<file path="src/rtl/parity_stream_arbiter.sv">
// Packet-granular round-robin merge of the odd- and even-parity AXI-Stream outputs
// of the parity filter into one stream, with a wrapping per-source packet count.
module parity_stream_arbiter #(
    parameter int DATA_W = 8,
    parameter int CNT_W  = 16
) (
    input  logic              a_clk,
    input  logic              axis_aresetn,
    input  logic              axis_s_tvalid_odd,
    input  logic [DATA_W-1:0] axis_s_tdata_odd,
    input  logic              axis_s_tlast_odd,
    output logic              axis_s_tready_odd,
    input  logic              axis_s_tvalid_even,
    input  logic [DATA_W-1:0] axis_s_tdata_even,
    input  logic              axis_s_tlast_even,
    output logic              axis_s_tready_even,
    output logic              axis_m_tvalid,
    output logic [DATA_W-1:0] axis_m_tdata,
    output logic              axis_m_tlast,
    input  logic              axis_m_tready,
    output logic              grant_odd,
    output logic              grant_even,
    output logic [CNT_W-1:0]  pkt_cnt_odd,
    output logic [CNT_W-1:0]  pkt_cnt_even
);

    typedef enum logic [1:0] {
        IDLE     = 2'd0,
        GNT_ODD  = 2'd1,
        GNT_EVEN = 2'd2
    } state_t;

    typedef enum logic {
        SRC_ODD  = 1'b0,
        SRC_EVEN = 1'b1
    } src_t;

    state_t state, state_nxt;
    src_t   last_grant, last_grant_nxt;
    logic   eop_odd, eop_even;

    // End of packet: the tlast beat of the owning source actually handshakes.
    assign eop_odd  = (state == GNT_ODD)  && axis_s_tvalid_odd  && axis_m_tready && axis_s_tlast_odd;
    assign eop_even = (state == GNT_EVEN) && axis_s_tvalid_even && axis_m_tready && axis_s_tlast_even;

    // The reset name is inherited from the stream interface, but it is active-high here.
    always_ff @(posedge a_clk or posedge axis_aresetn) begin
        if (axis_aresetn) begin
            state        <= IDLE;
            last_grant   <= SRC_EVEN;
            pkt_cnt_odd  <= '0;
            pkt_cnt_even <= '0;
        end else begin
            // NOTE: non-blocking assignments keep every register sampling pre-edge values,
            // so the order of these lines cannot change behaviour.
            state      <= state_nxt;
            last_grant <= last_grant_nxt;
            if (eop_odd)
                pkt_cnt_odd <= pkt_cnt_odd + CNT_W'(1);
            if (eop_even)
                pkt_cnt_even <= pkt_cnt_even + CNT_W'(1);
        end
    end

    always_comb begin
        // NOTE: assigning every output a default first means no path leaves a value held,
        // which is what would otherwise infer a latch.
        state_nxt      = state;
        last_grant_nxt = last_grant;
        case (state)
            IDLE: begin
                if (axis_s_tvalid_odd && axis_s_tvalid_even)
                    state_nxt = (last_grant == SRC_EVEN) ? GNT_ODD : GNT_EVEN;
                else if (axis_s_tvalid_odd)
                    state_nxt = GNT_ODD;
                else if (axis_s_tvalid_even)
                    state_nxt = GNT_EVEN;
            end
            GNT_ODD: begin
                if (eop_odd) begin
                    last_grant_nxt = SRC_ODD;
                    state_nxt      = axis_s_tvalid_even ? GNT_EVEN : IDLE;
                end
            end
            GNT_EVEN: begin
                if (eop_even) begin
                    last_grant_nxt = SRC_EVEN;
                    state_nxt      = axis_s_tvalid_odd ? GNT_ODD : IDLE;
                end
            end
            default: state_nxt = IDLE;
        endcase
    end

    // Zero-latency pass-through of the owning source; data is masked while it is not valid.
    always_comb begin
        axis_m_tvalid      = 1'b0;
        axis_m_tdata       = '0;
        axis_m_tlast       = 1'b0;
        axis_s_tready_odd  = 1'b0;
        axis_s_tready_even = 1'b0;
        grant_odd          = 1'b0;
        grant_even         = 1'b0;
        case (state)
            GNT_ODD: begin
                grant_odd         = 1'b1;
                axis_s_tready_odd = axis_m_tready;
                axis_m_tvalid     = axis_s_tvalid_odd;
                if (axis_s_tvalid_odd) begin
                    axis_m_tdata = axis_s_tdata_odd;
                    axis_m_tlast = axis_s_tlast_odd;
                end
            end
            GNT_EVEN: begin
                grant_even         = 1'b1;
                axis_s_tready_even = axis_m_tready;
                axis_m_tvalid      = axis_s_tvalid_even;
                if (axis_s_tvalid_even) begin
                    axis_m_tdata = axis_s_tdata_even;
                    axis_m_tlast = axis_s_tlast_even;
                end
            end
            default: ;
        endcase
    end

endmodule

</file>
<file path="config.mk">
export PLATFORM = asap7
export DESIGN_NAME = parity_stream_arbiter
export DESIGN_NICKNAME = d
export VERILOG_FILES = /design/src/rtl/parity_stream_arbiter.sv
export SDC_FILE = /design/constraint.sdc
export NUM_CORES = 1
export LEC_CHECK = 0
export ABC_AREA = 1
export BUFFER_PORTS_ARGS = -buffer_cell BUFx2_ASAP7_75t_R
export CAP_MARGIN = 20
export CORE_ASPECT_RATIO = 0.9
export CORE_MARGIN = 1
export CORE_UTILIZATION = 50
export CORNER = TC
export DETAILED_ROUTE_END_ITERATION = 10
export GPL_ROUTABILITY_DRIVEN = 1
export HOLD_SLACK_MARGIN = 12.0
export PLACE_DENSITY_LB_ADDON = 0.12
export SLEW_MARGIN = 20
export SYNTH_ARGS = -nofsm -noshare
export SYNTH_HDL_FRONTEND = slang
export SYNTH_SLANG_ARGS = --single-unit
</file>
<file path="constraint.sdc">
# times in ps, capacitances in fF
create_clock -name a_clk -period 285 [get_ports a_clk]
set_input_delay 42.75 -clock a_clk [delete_from_list [all_inputs] [get_ports a_clk]]
set_output_delay 42.75 -clock a_clk [all_outputs]
set_load 5 [all_outputs]
</file>
==> results.md, run 1 <==
| Group | Item | This run |
| --- | --- | --- |
| status | Status | complete, but fails checks |
| status | Violations in the final reports | setup timing |
| clocking | Clock Path Buffers | 2 |
| finish | Ant. Diodes | 0 |
| floorplanning | Effective utilization at floorplan | 51.83% |
| grt | Largest net degree at the start of global routing | 26 |
| synth | Number of different library cells in the post-synthesis netlist | 29 |
| pwr | Internal power contribution | 339.9 µW |
| pwr | Fraction of power spent switching nets | 47.02% |
| placed design | HPWL after DPL | 489.8 µm |
| floorplanning | Die ar. | 104.7 µm² |
| floorplanning | Floorplan die width | 10.67 µm |
| pwr | Clock power frac | 13.7% |
| pwr | Design Power | 641.6 µW |
| synth | Post-synthesis share of cell area spent on and, or, nand and nor gates | 33.72% |
| clocking | Clock-pin transition on the worst setup and hold timing paths | 34 ps |
| job | # Max-Cap Violations | 0 |
| clocking | Clock latency at the later pin of the worst-skew pair | 53 ps |
| sta | Max_slew headroom | 65.61% |
| sta | Total Negative Setup Slacks | -18.40 ps |
| pwr | Sequential share of power | 30.8% |
| sta | Final Hold Slack | 25.75 ps |
| sta | Setup repair after global routing missed its margin | true |
| sta | Number of setup violations in the final report | 4 |
| synth | Post-synthesis cell area | 33.86 µm² |
| sta | Post-route setup slack | -5.941 ps |
| synth | Total of flip-flops plus latches after synthesis | 35 |
| setup path | Start of the worst register-to-register path | state[0] |
| placed design | Worst slack, placed | -7.894 ps |
| pwr | Power density relative to cell area | 14570 mW/mm² |
| synth | Area share of fa/ha/maj cells after synthesis | 0% |
| routing | Routed vias | 2330 |
| clocking | Clock Root Buffer | BUFx2_ASAP7_75t_R |
| sta | Final Slew Violations | 0 |
| finish | Area growth, synth to finish | 30.06% |
| setup path | Max incr delay on CP | 71 ps |
| clocking | Number of H-tree branching levels | 2 |
| grt | Total routing resource utilization after global routing | 7.228% |
| clocking | Number of clock buffers inserted by TritonCTS | 5 |
| setup path | CP Max Fanout | 4 |
| sta | Fmax | 3437 MHz |
| sta | Worst clock skew on the final layout | 5.779 ps |
| pwr | Combinational power share | 55.5% |
| floorplanning | Total I/O pin count | 69 |
| placed design | PortBufs | 68 |
| grt | Via count of the first global-routing pass | 2175 |
| pwr | Leakage power of the design | 0.03417 µW |
| floorplanning | Core Region | 65.32 µm² |
| setup path | Cells along the critical path | INVx3 -> NAND2x2 -> NOR2x1 -> AO32x1 -> BUFx3 |
| routing | Wirelength per Cell | 1.460 µm |
| setup path | Endpoint of the worst-slack reg-to-reg timing path | pkt_cnt_odd[15] |
| synth | Syn. warnings | 1 |
| routing | Iteration count of the initial detailed-routing pass | 2 |
| routing | Remaining number of nets flagged by the antenna check after routing | 0 |
| setup path | R2r worst-path depth | 8 |
| sta | Slew @ Worst Pin | 110.1 ps |
| routing | Final wirelength | 609 µm |
| synth | Share of the yosys chip area belonging to registers | 39.19% |
| synth | Mean instance size in the synthesized netlist | 0.1399 µm² |
| setup path | Register-to-Register Setup Slack | 7 ps |
| grt | Total grt overflow | 0 |
| sta | Final critical-path share of the clock period | 102.1% |
| synth | Combinational family with the most area after synthesis | simple AND/OR/NAND/NOR gates |
| floorplanning | Height of the die | 9.806 µm |
| routing | DRC violation count after routing | 0 |
| synth | Number of instances in the synthesized netlist | 242 |
| setup path | Worst path arrival time | 248 ps |
| grt | Global-route wire length before repair | 986 µm |
| finish | Final core utilization | 67.41% |
| finish | Count of nets after finishing | 383 |
| sta | Final hold violations | 0 |
| synth | Compound-cell area share of the yosys netlist | 11.54% |
| synth | Xor/xnor cell area share of the yosys netlist | 7.192% |
| pwr | Worst vdd rail ir drop | 4439 µV |
| pwr | Net Switching | 301.7 µW |
| clocking | TritonCTS clock tree | built |
| clocking | TritonCTS Sinks | 35 |
| routing | Via-to-Cell Ratio | 5.588 |
| placed design | Final RePlAce weighted congestion | 0.5525 |
| finish | Filler cells | 399 |
| floorplanning | Row count | 28 |
| setup path | CP startpoint kind | flop |
| sta | Post-layout min period | 290.9 ps |
| setup path | Critical path capture point type | primary output |
| hold path | Worst min path class | in2async |
| setup path | WS Path Type | reg2out |
| setup path | Crit path required time | 242 ps |
| routing | DRC marker count from the first detailed-route iteration | 19 |
| setup path | Slowest cell on crit path | DFFASRHQNx1_ASAP7_75t_R |
| finish | Share of final-layout standard cells stronger than drive strength 1 | 39.06% |
==> final cells by class <==
type	count	area [µm²]	share of cell area, %
tie cells	35	1.531	3.477
flip-flops and latches	35	13.27	30.13
well taps	56	1.633	3.709
multi-input cells	152	18.18	41.29
repair buffers	80	6.328	14.37
inverters	51	2.362	5.364
clock inverters	1	0.08748	0.1987
clock buffers	7	0.6415	1.457
==> registers in the layout, indices dropped and copies added, names as in the netlist <==
| register | flops |
|---|---|
| state | 2 |
| pkt_cnt_even | 16 |
| last_grant | 1 |
| pkt_cnt_odd | 16 |
==> synthesized netlist by cell type (all sizes together) <==
cell type / n / area [µm²]
OA21: 4 / 0.4082
AO32: 8 / 0.9331
AO21: 6 / 0.5249
AOI21: 10 / 1.166
BUF: 5 / 0.4228
OA211: 1 / 0.1166
NAND2: 28 / 3.033
AND2: 8 / 0.6998
NOR2: 40 / 3.849
AO31: 1 / 0.2333
TIEHI: 1 / 0.04374
XOR2: 15 / 2.435
OR3: 2 / 0.1750
AOI22: 2 / 0.2916
DFFASRHQN: 35 / 13.27
AND3: 4 / 0.3499
INV: 51 / 2.362
NOR3: 9 / 1.706
NAND3: 10 / 1.604
OAI21: 2 / 0.2333
==> worst max-delay path by stage <==
stage	from	end
after floorplan	state[1]	pkt_cnt_odd[7]
after global placement	state[0]	pkt_cnt_odd[7]
after detailed placement	state[0]	pkt_cnt_odd[7]
after CTS	state[1]	axis_m_tdata[0]
after global routing	state[1]	axis_m_tdata[2]
final	state[1]	axis_m_tdata[2]
==> kinds of logic (layout without fill, tap and decap cells) <==
kind of cell	after synthesis	in the layout
other	1	35
xor gates and xnor gates	15	15
and+or+nand+nor	101	103
DFF	35	35
AOI/OAI and AO/OA	34	34
buffers and inverters	56	139
==> cell usage in the layout (no fill, tap or decap), types with 4 or more instances in the layout <==
cell type / n
AND3x1_ASAP7_75t_R: 4
NAND2x2_ASAP7_75t_R: 11
BUFx3_ASAP7_75t_R: 19
INVx1_ASAP7_75t_R: 46
XOR2x2_ASAP7_75t_R: 13
AO32x1_ASAP7_75t_R: 8
AO21x1_ASAP7_75t_R: 6
NAND3x1_ASAP7_75t_R: 9
NOR2x2_ASAP7_75t_R: 7
NOR2x1_ASAP7_75t_R: 35
BUFx2_ASAP7_75t_R: 64
OA21x2_ASAP7_75t_R: 4
DFFASRHQNx1_ASAP7_75t_R: 35
AOI21x1_ASAP7_75t_R: 10
AND2x2_ASAP7_75t_R: 8
TIEHIx1_ASAP7_75t_R: 35
NAND2x1_ASAP7_75t_R: 17
NOR3x1_ASAP7_75t_R: 7
==> timing repair <==
action	4_1_cts	5_1_grt
setup endpoints to repair	11	15
hold buffers	1	0
setup buffers	7	2
cloned	1	1
gates resized for setup	10	5
hold endpoints to repair	9	0
pin swaps	4	12
==> stage by stage <==
step,cells,instance area [µm²]
after floorplan,276,35.34
after global placement,398,41.83
after detailed placement,398,41.83
after CTS,415,43.58
after global routing,417,44.03
final,417,44.03
==> critical path, delay by kind of cell, from the launching register on <==
kind | cells | cell delay (ps)
buf+inv | 2 | 44
flops | 1 | 71
simple gates | 2 | 43
compound gates | 1 | 36
==> per-layer routing <==
metal  wire length [µm]  up-vias  GRT usage (%)
M3                  264      129          12.70
M6                    0        0              0
M4                   74       34          2.993
M1                    -      943              -
M5                   21        0          2.347
M2                  249     1224          17.71
M7                    0        -              0
==> power by group through the flow <==
stage          Sequential (µW)  Clock [µW]  Combinational, µW
3_5_place_dp               207           0                325
6_report                   198        87.7                356
2_1_floorplan              206           0                255
5_1_grt                    201        92.3                370
4_1_cts                    198        89.6                354
3_3_place_gp               206           0                324
Power figures use the tool's default switching activity.
==> inputs of run 2 (changes only) <==
--- a/config.mk
+++ b/config.mk
@@ -12,6 +12,7 @@
 export CORE_MARGIN = 1
 export CORE_UTILIZATION = 50
 export CORNER = TC
+export CTS_BUF_LIST = BUFx8_ASAP7_75t_R
 export DETAILED_ROUTE_END_ITERATION = 10
 export GPL_ROUTABILITY_DRIVEN = 1
 export HOLD_SLACK_MARGIN = 12.0
==> run 2 against run 1 <==
Net effect: cell area shrank 0.96%; non-clock buffer count shrank 5; critical endpoint unchanged; the flow now finishes without violations; fmax grew 3.1%; first-iteration DRC count grew 37%; sequential share of layout area grew 0.29 points; die area is the same; highest routed layer unchanged; clock power grew 31%; setup slack gained 8.7 ps; register-to-register slack gained 13 ps.
==> results.md, run 2 (synthesis results as in run 1) <==
| Group | Item | This run | Delta |
| --- | --- | --- | --- |
| status | Status | finished clean | was complete, but fails checks |
| pwr | Clock power frac | 17.4% | was 13.7% |
| sta | Fmax | 3543 MHz | was 3437 MHz |
| sta | Final critical-path share of the clock period | 99.04% | was 102.1% |
| pwr | Power density relative to cell area | 15190 mW/mm² | was 14570 mW/mm² |
| finish | Largest registers | pkt_cnt_even: 16 flops, pkt_cnt_odd: 16 flops, state: 2 flops | unchanged |
| finish | Share of final-layout standard cells stronger than drive strength 1 | 37.36% | was 39.06% |
| floorplanning | Floorplan die width | 10.67 µm | unchanged |
| setup path | WS Path Type | reg2out | unchanged |
| grt | Global-route wire length before repair | 981 µm | was 986 µm |
| finish | Area of combinational cells with multiple inputs | 17.99 µm² | was 18.18 µm² |
| routing | Routed vias | 2309 | was 2330 |
| clocking | Clock Path Buffers | 2 | unchanged |
| setup path | Crit path required time | 242 ps | about the same |
| setup path | Critical path buffers and inverters | 2 | unchanged |
| floorplanning | Row count | 28 | unchanged |
| routing | Remaining number of nets flagged by the antenna check after routing | 0 | unchanged |
| clocking | Number of clock buffers inserted by TritonCTS | 5 | unchanged |
| finish | Final core utilization | 66.76% | was 67.41% |
| setup path | Max incr delay on CP | 67 ps | was 71 ps |
| job | # Max-Cap Violations | 0 | unchanged |
| pwr | Combinational power share | 52.4% | was 55.5% |
| routing | Iteration count of the initial detailed-routing pass | 2 | unchanged |
| routing | Via-to-Cell Ratio | 5.604 | was 5.588 |
| finish | Most used cells in the layout excluding fill and tap cells | BUFx2_ASAP7_75t_R (59), INVx1_ASAP7_75t_R (47), NOR2x1_ASAP7_75t_R (35), DFFASRHQNx1_ASAP7_75t_R (35), TIEHIx1_ASAP7_75t_R (35) | was BUFx2_ASAP7_75t_R (64), INVx1_ASAP7_75t_R (46), NOR2x1_ASAP7_75t_R (35), DFFASRHQNx1_ASAP7_75t_R (35), TIEHIx1_ASAP7_75t_R (35) |
| pwr | Worst vdd rail ir drop | 4713 µV | was 4439 µV |
| clocking | Clock Root Buffer | BUFx8_ASAP7_75t_R | was BUFx2_ASAP7_75t_R |
| placed design | Dpl cell area | 41.83 µm² | unchanged |
| clocking | TritonCTS clock tree | built | unchanged |
| sta | Post-layout min period | 282.3 ps | was 290.9 ps |
| sta | Max_slew headroom | 64.92% | was 65.61% |
| clocking | Clock-pin transition on the worst setup and hold timing paths | 15 ps | was 34 ps |
| pwr | Net Switching | 302.3 µW | was 301.7 µW |
| finish | Count of nets after finishing | 378 | was 383 |
| placed design | Final RePlAce weighted congestion | 0.5525 | unchanged |
| sta | Setup repair after global routing missed its margin | true | unchanged |
| pwr | Leakage power of the design | 0.03335 µW | was 0.03417 µW |
| placed design | PortBufs | 68 | unchanged |
| pwr | Internal power contribution | 360.1 µW | was 339.9 µW |
| clocking | Number of H-tree branching levels | 2 | unchanged |
| placed design | HPWL after DPL | 489.8 µm | unchanged |
| floorplanning | Die ar. | 104.7 µm² | unchanged |
| setup path | CP Max Fanout | 4 | unchanged |
| grt | Total routing resource utilization after global routing | 7.242% | was 7.228% |
| routing | DRC marker count from the first detailed-route iteration | 26 | was 19 |
| pwr | Fraction of power spent switching nets | 45.64% | was 47.02% |
| setup path | Cell class contributing the biggest share of worst-path delay | flip-flops | unchanged |
| routing | DRC violation count after routing | 0 | unchanged |
| setup path | CP startpoint kind | flop | unchanged |
| setup path | Critical path capture point type | primary output | unchanged |
| sta | Worst clock skew on the final layout | 3.418 ps | was 5.779 ps |
| routing | Wirelength per Cell | 1.471 µm | was 1.460 µm |
| setup path | Slowest cell on crit path | DFFASRHQNx1_ASAP7_75t_R | unchanged |
| grt | Via count of the first global-routing pass | 2162 | was 2175 |
| grt | Largest net degree at the start of global routing | 26 | unchanged |
| sta | Number of setup violations in the final report | 0 | was 4 |
| floorplanning | Height of the die | 9.806 µm | unchanged |
| floorplanning | Core Region | 65.32 µm² | unchanged |
| sta | Slew @ Worst Pin | 112.2 ps | was 110.1 ps |
| sta | Final Slew Violations | 0 | unchanged |
| routing | Final wirelength | 606 µm | was 609 µm |
| finish | Leading cell type in the layout, fill and taps excluded | BUFx2_ASAP7_75t_R | unchanged |
| clocking | TritonCTS Sinks | 35 | unchanged |
| grt | Total grt overflow | 0 | unchanged |
| clocking | Clock latency at the later pin of the worst-skew pair | 48 ps | was 53 ps |
| sta | Final hold violations | 0 | unchanged |
| setup path | Worst path arrival time | 240 ps | was 248 ps |
| finish | Total area of sequential cells | 13.27 µm² | unchanged |
| setup path | Cells along the critical path | INVx3 -> NAND2x2 -> NOR2x1 -> AO32x1 -> BUFx3 | unchanged |
| finish | Area growth, synth to finish | 28.81% | was 30.06% |
| floorplanning | Effective utilization at floorplan | 51.83% | unchanged |
| floorplanning | Total I/O pin count | 69 | unchanged |
| pwr | Sequential share of power | 30.1% | was 30.8% |
| finish | Ant. Diodes | 0 | unchanged |
| hold path | Worst min path class | in2async | unchanged |
| finish | Cell area after layout | 43.61 µm² | was 44.03 µm² |
| finish | Filler cells | 410 | was 399 |
[run 2: cell types whose count changed in the layout (fill, tap and decap cells not counted), sizes merged]
cell | before | now
INV | 52 | 54
BUF | 87 | 80
[run 2: repair_timing]
action                     CTS  global route
setup endpoints to repair   11             9
cloned                       1             1
setup buffers                3             1
pin swaps                    1             9
hold buffers                 0             0
gates resized for setup      1             9
[run 2: layout make-up]
class	instances	share of cell area (%)
Sequential cell	35	30.42
Multi-Input combinational cell	152	41.26
Tie cell	35	3.511
Inverter	51	5.416
Timing Repair Buffer	75	13.21
Clock buffer	5	2.006
Tap cell	56	3.745
Clock inverter	3	0.4346
[run 2: worst paths after layout]
kind | startpoint | to | slack [ps] | cells after the start
hold reg to reg | pkt_cnt_odd[14] | pkt_cnt_odd[14] | 58 | 1
min in group a_clk | axis_m_tready | pkt_cnt_even[0] | 51 | 3
setup reg to reg | state[0] | pkt_cnt_odd[15] | 21 | 7
max in group asynchronous | axis_aresetn | pkt_cnt_odd[14] | 192 | 3
hold / removal | axis_aresetn | state[1] | 19 | 2
setup / recovery | state[1] | axis_m_tdata[2] | 3 | 5
[run 2: power by group through the flow]
stage          sequential [µW]  clock (µW)  combinational (µW)
2_1_floorplan              206           0                 255
4_1_cts                    200         117                 343
3_3_place_gp               206           0                 324
5_1_grt                    202         121                 361
6_report                   200         115                 347
3_5_place_dp               207           0                 325
[run 2: metal layers]
metal	share of wire, %	up-vias	track usage, %	wire (µm)
M7	0	-	0	0
M6	0	0	0	0
M5	3.5	0	2.466	21
M4	13	29	3.190	78
M3	42	125	12.49	257
M2	41	1221	17.75	249
M1	-	934	-	-
[run 2: metrics by stage]
stage | worst slack [ps] | setup TNS (ps) | instances | total power [µW] | hold slack [ps]
final | 2.742 | 0 | 412 | 662.5 | 19.32
after global routing | -3.299 | -13.75 | 412 | 684.3 | 20.79
after CTS | 2.834 | 0 | 410 | 660.4 | 19.29
after detailed placement | -7.894 | -7.894 | 398 | 532.0 | 58.10
after global placement | -1.456 | -1.456 | 398 | 530.0 | 57.47
after floorplan | 20.35 | 0 | 276 | 461.1 | 55.29
==> inputs of run 3 (changes only) <==
--- a/config.mk
+++ b/config.mk
@@ -5,7 +5,7 @@
 export SDC_FILE = /design/constraint.sdc
 export NUM_CORES = 1
 export LEC_CHECK = 0
-export ABC_AREA = 1
+export ABC_AREA = 0
 export BUFFER_PORTS_ARGS = -buffer_cell BUFx2_ASAP7_75t_R
 export CAP_MARGIN = 20
 export CORE_ASPECT_RATIO = 0.9
==> run 3 against run 2 <==
Net effect: die area decreased by 13%; critical path depth did not move; synthesized cell count is 23% lower; cell count down 14%; setup slack improved by 3.4 ps; clock power is 18% higher; fmax is 1.2% higher; via count is 6.1% lower; register-to-register slack got worse by 7 ps; non-clock buffer count is 4 higher; cell area shrank 13%; clock skew decreased by 0.83 ps; critical path type unchanged; largest cell class is now sequential cells.
==> results.md, run 3 <==
| Group | Item | This run | Delta |
| --- | --- | --- | --- |
| sta | Post-layout min period | 278.9 ps | was 282.3 ps |
| synth | Number of different library cells in the post-synthesis netlist | 26 | was 29 |
| grt | Global-route wire length before repair | 926 µm | was 981 µm |
| clocking | Clock latency at the later pin of the worst-skew pair | 47 ps | was 48 ps |
| synth | Cell with the most instances after synthesis | INVx1_ASAP7_75t_R | unchanged |
| clocking | Clock-pin transition on the worst setup and hold timing paths | 15 ps | about the same |
| synth | Synth area leaders | DFFASRHQNx1_ASAP7_75t_R (47%), XNOR2x1_ASAP7_75t_R (9.9%), XNOR2x2_ASAP7_75t_R (7.4%) | was DFFASRHQNx1_ASAP7_75t_R (39%), NOR2x1_ASAP7_75t_R (8.8%), XOR2x2_ASAP7_75t_R (6.2%) |
| routing | Final wirelength | 549 µm | was 606 µm |
| placed design | Final RePlAce weighted congestion | 0.5671 | was 0.5525 |
| sta | Final critical-path share of the clock period | 97.84% | was 99.04% |
| grt | Total routing resource utilization after global routing | 7.723% | was 7.242% |
| floorplanning | Core Region | 55.35 µm² | was 65.32 µm² |
| sta | Final Slew Violations | 0 | unchanged |
| floorplanning | Height of the die | 9.130 µm | was 9.806 µm |
| clocking | Number of H-tree branching levels | 2 | unchanged |
| floorplanning | Effective utilization at floorplan | 51.03% | was 51.83% |
| grt | Routing usage on M2 | 16.67% | was 17.75% |
| routing | DRC violation count after routing | 0 | unchanged |
| setup path | Worst path arrival time | 236 ps | was 240 ps |
| synth | Number of instances in the synthesized netlist | 186 | was 242 |
| routing | Via-to-Cell Ratio | 6.139 | was 5.604 |
| finish | Share of final-layout standard cells stronger than drive strength 1 | 38.21% | was 37.36% |
| finish | Cell area after layout | 38.07 µm² | was 43.61 µm² |
| floorplanning | Die ar. | 90.59 µm² | was 104.7 µm² |
| clocking | TritonCTS Sinks | 35 | unchanged |
| finish | Largest registers | pkt_cnt_even: 16 flops, pkt_cnt_odd: 16 flops, state: 2 flops | unchanged |
| synth | Share of the yosys chip area belonging to registers | 46.98% | was 39.19% |
| placed design | Cell count after placement | 344 | was 398 |
| grt | Routing usage on M4 | 5.605% | was 3.190% |
| pwr | Worst vdd rail ir drop | 4063 µV | was 4713 µV |
| clocking | TritonCTS clock tree | built | unchanged |
| finish | Filler cells | 298 | was 410 |
| sta | Number of setup violations in the final report | 0 | unchanged |
| setup path | CP startpoint kind | flop | unchanged |
| routing | Iteration count of the initial detailed-routing pass | 3 | was 2 |
| job | # Max-Cap Violations | 0 | unchanged |
| setup path | Crit path required time | 242 ps | about the same |
| sta | Setup repair after global routing missed its margin | false | was true |
| setup path | WS Path Type | reg2out | unchanged |
| synth | Post-synthesis cell area | 28.24 µm² | was 33.86 µm² |
| pwr | Leakage power of the design | 0.02798 µW | was 0.03335 µW |
| setup path | Critical path capture point type | primary output | unchanged |
| finish | Count of nets after finishing | 323 | was 378 |
| grt | Global Route M3 Usage | 13.12% | was 12.49% |
| placed design | PortBufs | 68 | unchanged |
| sta | Slew @ Worst Pin | 70.47 ps | was 112.2 ps |
| routing | DRC marker count from the first detailed-route iteration | 18 | was 26 |
| finish | Area of combinational cells with multiple inputs | 12.68 µm² | was 17.99 µm² |
| setup path | CP Max Fanout | 12 | was 4 |
| placed design | Dpl cell area | 36.46 µm² | was 41.83 µm² |
| routing | Remaining number of nets flagged by the antenna check after routing | 0 | unchanged |
| sta | Fmax | 3586 MHz | was 3543 MHz |
| synth | Total of flip-flops plus latches after synthesis | 35 | unchanged |
| floorplanning | Total I/O pin count | 69 | unchanged |
| floorplanning | Row count | 26 | was 28 |
| clocking | Clock Path Buffers | 2 | unchanged |
| synth | Most used DFF post-synth | DFFASRHQNx1_ASAP7_75t_R | unchanged |
| clocking | Hold Buf Count CTS | 0 | unchanged |
| routing | Wirelength per Cell | 1.555 µm | was 1.471 µm |
| finish | Leading cell type in the layout, fill and taps excluded | BUFx2_ASAP7_75t_R | unchanged |
| sta | Total Negative Setup Slacks | 0 ps | unchanged |
| finish | Total area of sequential cells | 13.27 µm² | unchanged |
| grt | Largest net degree at the start of global routing | 36 | was 26 |
| grt | Most Used Layer, Global Route | M2 | unchanged |
| synth | Mean instance size in the synthesized netlist | 0.1518 µm² | was 0.1399 µm² |
| sta | Worst clock skew on the final layout | 2.587 ps | was 3.418 ps |
| sta | Final hold violations | 0 | unchanged |
| finish | Area growth, synth to finish | 34.80% | was 28.81% |
| synth | Share of Yosys cell area claimed by the top area cell type | 46.98% | was 39.19% |
| grt | Total grt overflow | 0 | unchanged |
| placed design | HPWL after DPL | 430.8 µm | was 489.8 µm |
| finish | Ant. Diodes | 0 | unchanged |
| synth | Syn. warnings | 1 | unchanged |
| synth | Top cell type by total area after synthesis | DFFASRHQNx1_ASAP7_75t_R | unchanged |
| floorplanning | Floorplan die width | 9.922 µm | was 10.67 µm |
| finish | Most used cells in the layout excluding fill and tap cells | BUFx2_ASAP7_75t_R (66), INVx1_ASAP7_75t_R (36), DFFASRHQNx1_ASAP7_75t_R (35), TIEHIx1_ASAP7_75t_R (35), OR4x1_ASAP7_75t_R (19) | was BUFx2_ASAP7_75t_R (59), INVx1_ASAP7_75t_R (47), NOR2x1_ASAP7_75t_R (35), DFFASRHQNx1_ASAP7_75t_R (35), TIEHIx1_ASAP7_75t_R (35) |
| status | Status | finished clean | unchanged |
| finish | Number of cells in the finished layout apart from fillers | 353 | was 412 |
| synth | Top cells by instance count after synthesis | INVx1_ASAP7_75t_R (36), DFFASRHQNx1_ASAP7_75t_R (35), OR4x1_ASAP7_75t_R (19), XNOR2x1_ASAP7_75t_R (16) | was INVx1_ASAP7_75t_R (46), DFFASRHQNx1_ASAP7_75t_R (35), NOR2x1_ASAP7_75t_R (34), NAND2x1_ASAP7_75t_R (18), XOR2x2_ASAP7_75t_R (13) |
| pwr | Power density relative to cell area | 15220 mW/mm² | was 15190 mW/mm² |
| finish | Final core utilization | 68.78% | was 66.76% |
| clocking | Number of clock buffers inserted by TritonCTS | 5 | unchanged |
| synth | Share of async-settable or async-resettable flops after synthesis | 100.0% | unchanged |
| routing | Routed vias | 2167 | was 2309 |
| clocking | Clock Root Buffer | BUFx8_ASAP7_75t_R | unchanged |
| grt | Via count of the first global-routing pass | 2044 | was 2162 |
| hold path | Worst min path class | in2async | unchanged |
| sta | Max_slew headroom | 77.98% | was 64.92% |
## run 3: cell types whose count changed after synthesis, sizes merged, moves of 3 or more
| cell | change |
|---|---|
| OA21 | -4 |
| OR2 | +3 |
| XNOR2 | +29 |
| NAND2 | -26 |
| OR5 | +6 |
| INV | -12 |
| XOR2 | -15 |
| NOR3 | -9 |
| OR4 | +20 |
| OR3 | +12 |
| AOI21 | -9 |
| NAND3 | -10 |
| AND2 | -3 |
| NOR2 | -38 |
## run 3: report_power, final
group | switching, µW | internal [µW] | total (µW)
registers | 24.3 | 150 | 174
logic | 161 | 108 | 269
clock network | 51.7 | 84.6 | 136
total | 237 | 343 | 579
## run 3: per-layer routing
metal | vias to the layer above | routed length [µm]
M2 | 1182 | 198
M3 | 154 | 236
M6 | 0 | 0
M7 | - | 0
M1 | 798 | -
M5 | 0 | 26
M4 | 33 | 87
## run 3: what timing repair did
action                                  4_1_cts  5_1_grt
resized for setup                             2        3
endpoints found under the setup margin       10        8
setup buffers                                 1        0
## run 3: worst paths after layout
kind                              startpoint               end  slack, ps  cells past startpoint
setup / recovery                    state[1]   axis_m_tdata[0]          6                      5
hold reg to reg              pkt_cnt_odd[15]   pkt_cnt_odd[15]         66                      2
hold / removal                  axis_aresetn   pkt_cnt_odd[11]         20                      3
setup reg to reg                    state[1]  pkt_cnt_even[14]         14                      4
min in group a_clk         axis_s_tvalid_odd          state[0]         27                      2
max in group asynchronous       axis_aresetn        last_grant        218                      3
## run 3: cells by family (layout without fill, tap and decap cells)
logic type	Yosys count	after routing	share of synthesized area, %
AO/OA/AOI/OAI	19	19	7.434
XOR/XNOR	29	29	17.29
buffers and inverters	45	126	8.570
flip-flops	35	35	46.98
other	1	35	0.1549
AND/OR/NAND/NOR	57	57	19.57
## run 3: cell type report
class	instances	share of cell area, %
flip-flops and latches	35	34.85
multi-input cells	105	33.32
repair buffers	79	15.78
inverters	39	4.596
tie cells	35	4.021
well taps	52	3.983
clock buffers	7	3.217
clock inverters	1	0.2298
## run 3: worst max-delay path, cell delays in order, from the launching register on
cell	delay (ps)
DFFASRHQNx1_ASAP7_75t_R	60
BUFx3_ASAP7_75t_R	25
INVx2_ASAP7_75t_R	13
AND2x4_ASAP7_75t_R	26
AO32x1_ASAP7_75t_R	33
BUFx2_ASAP7_75t_R	28
## run 3: stage by stage
stage	setup WS, ps	hold WS, ps	total power [µW]
after floorplan	24.15	53.68	360.4
after global placement	25.35	65.48	435.8
after detailed placement	20.19	66.26	436.9
after CTS	6.821	22.50	579.2
after global routing	0.2529	21.70	597.7
final	6.147	19.56	579.4
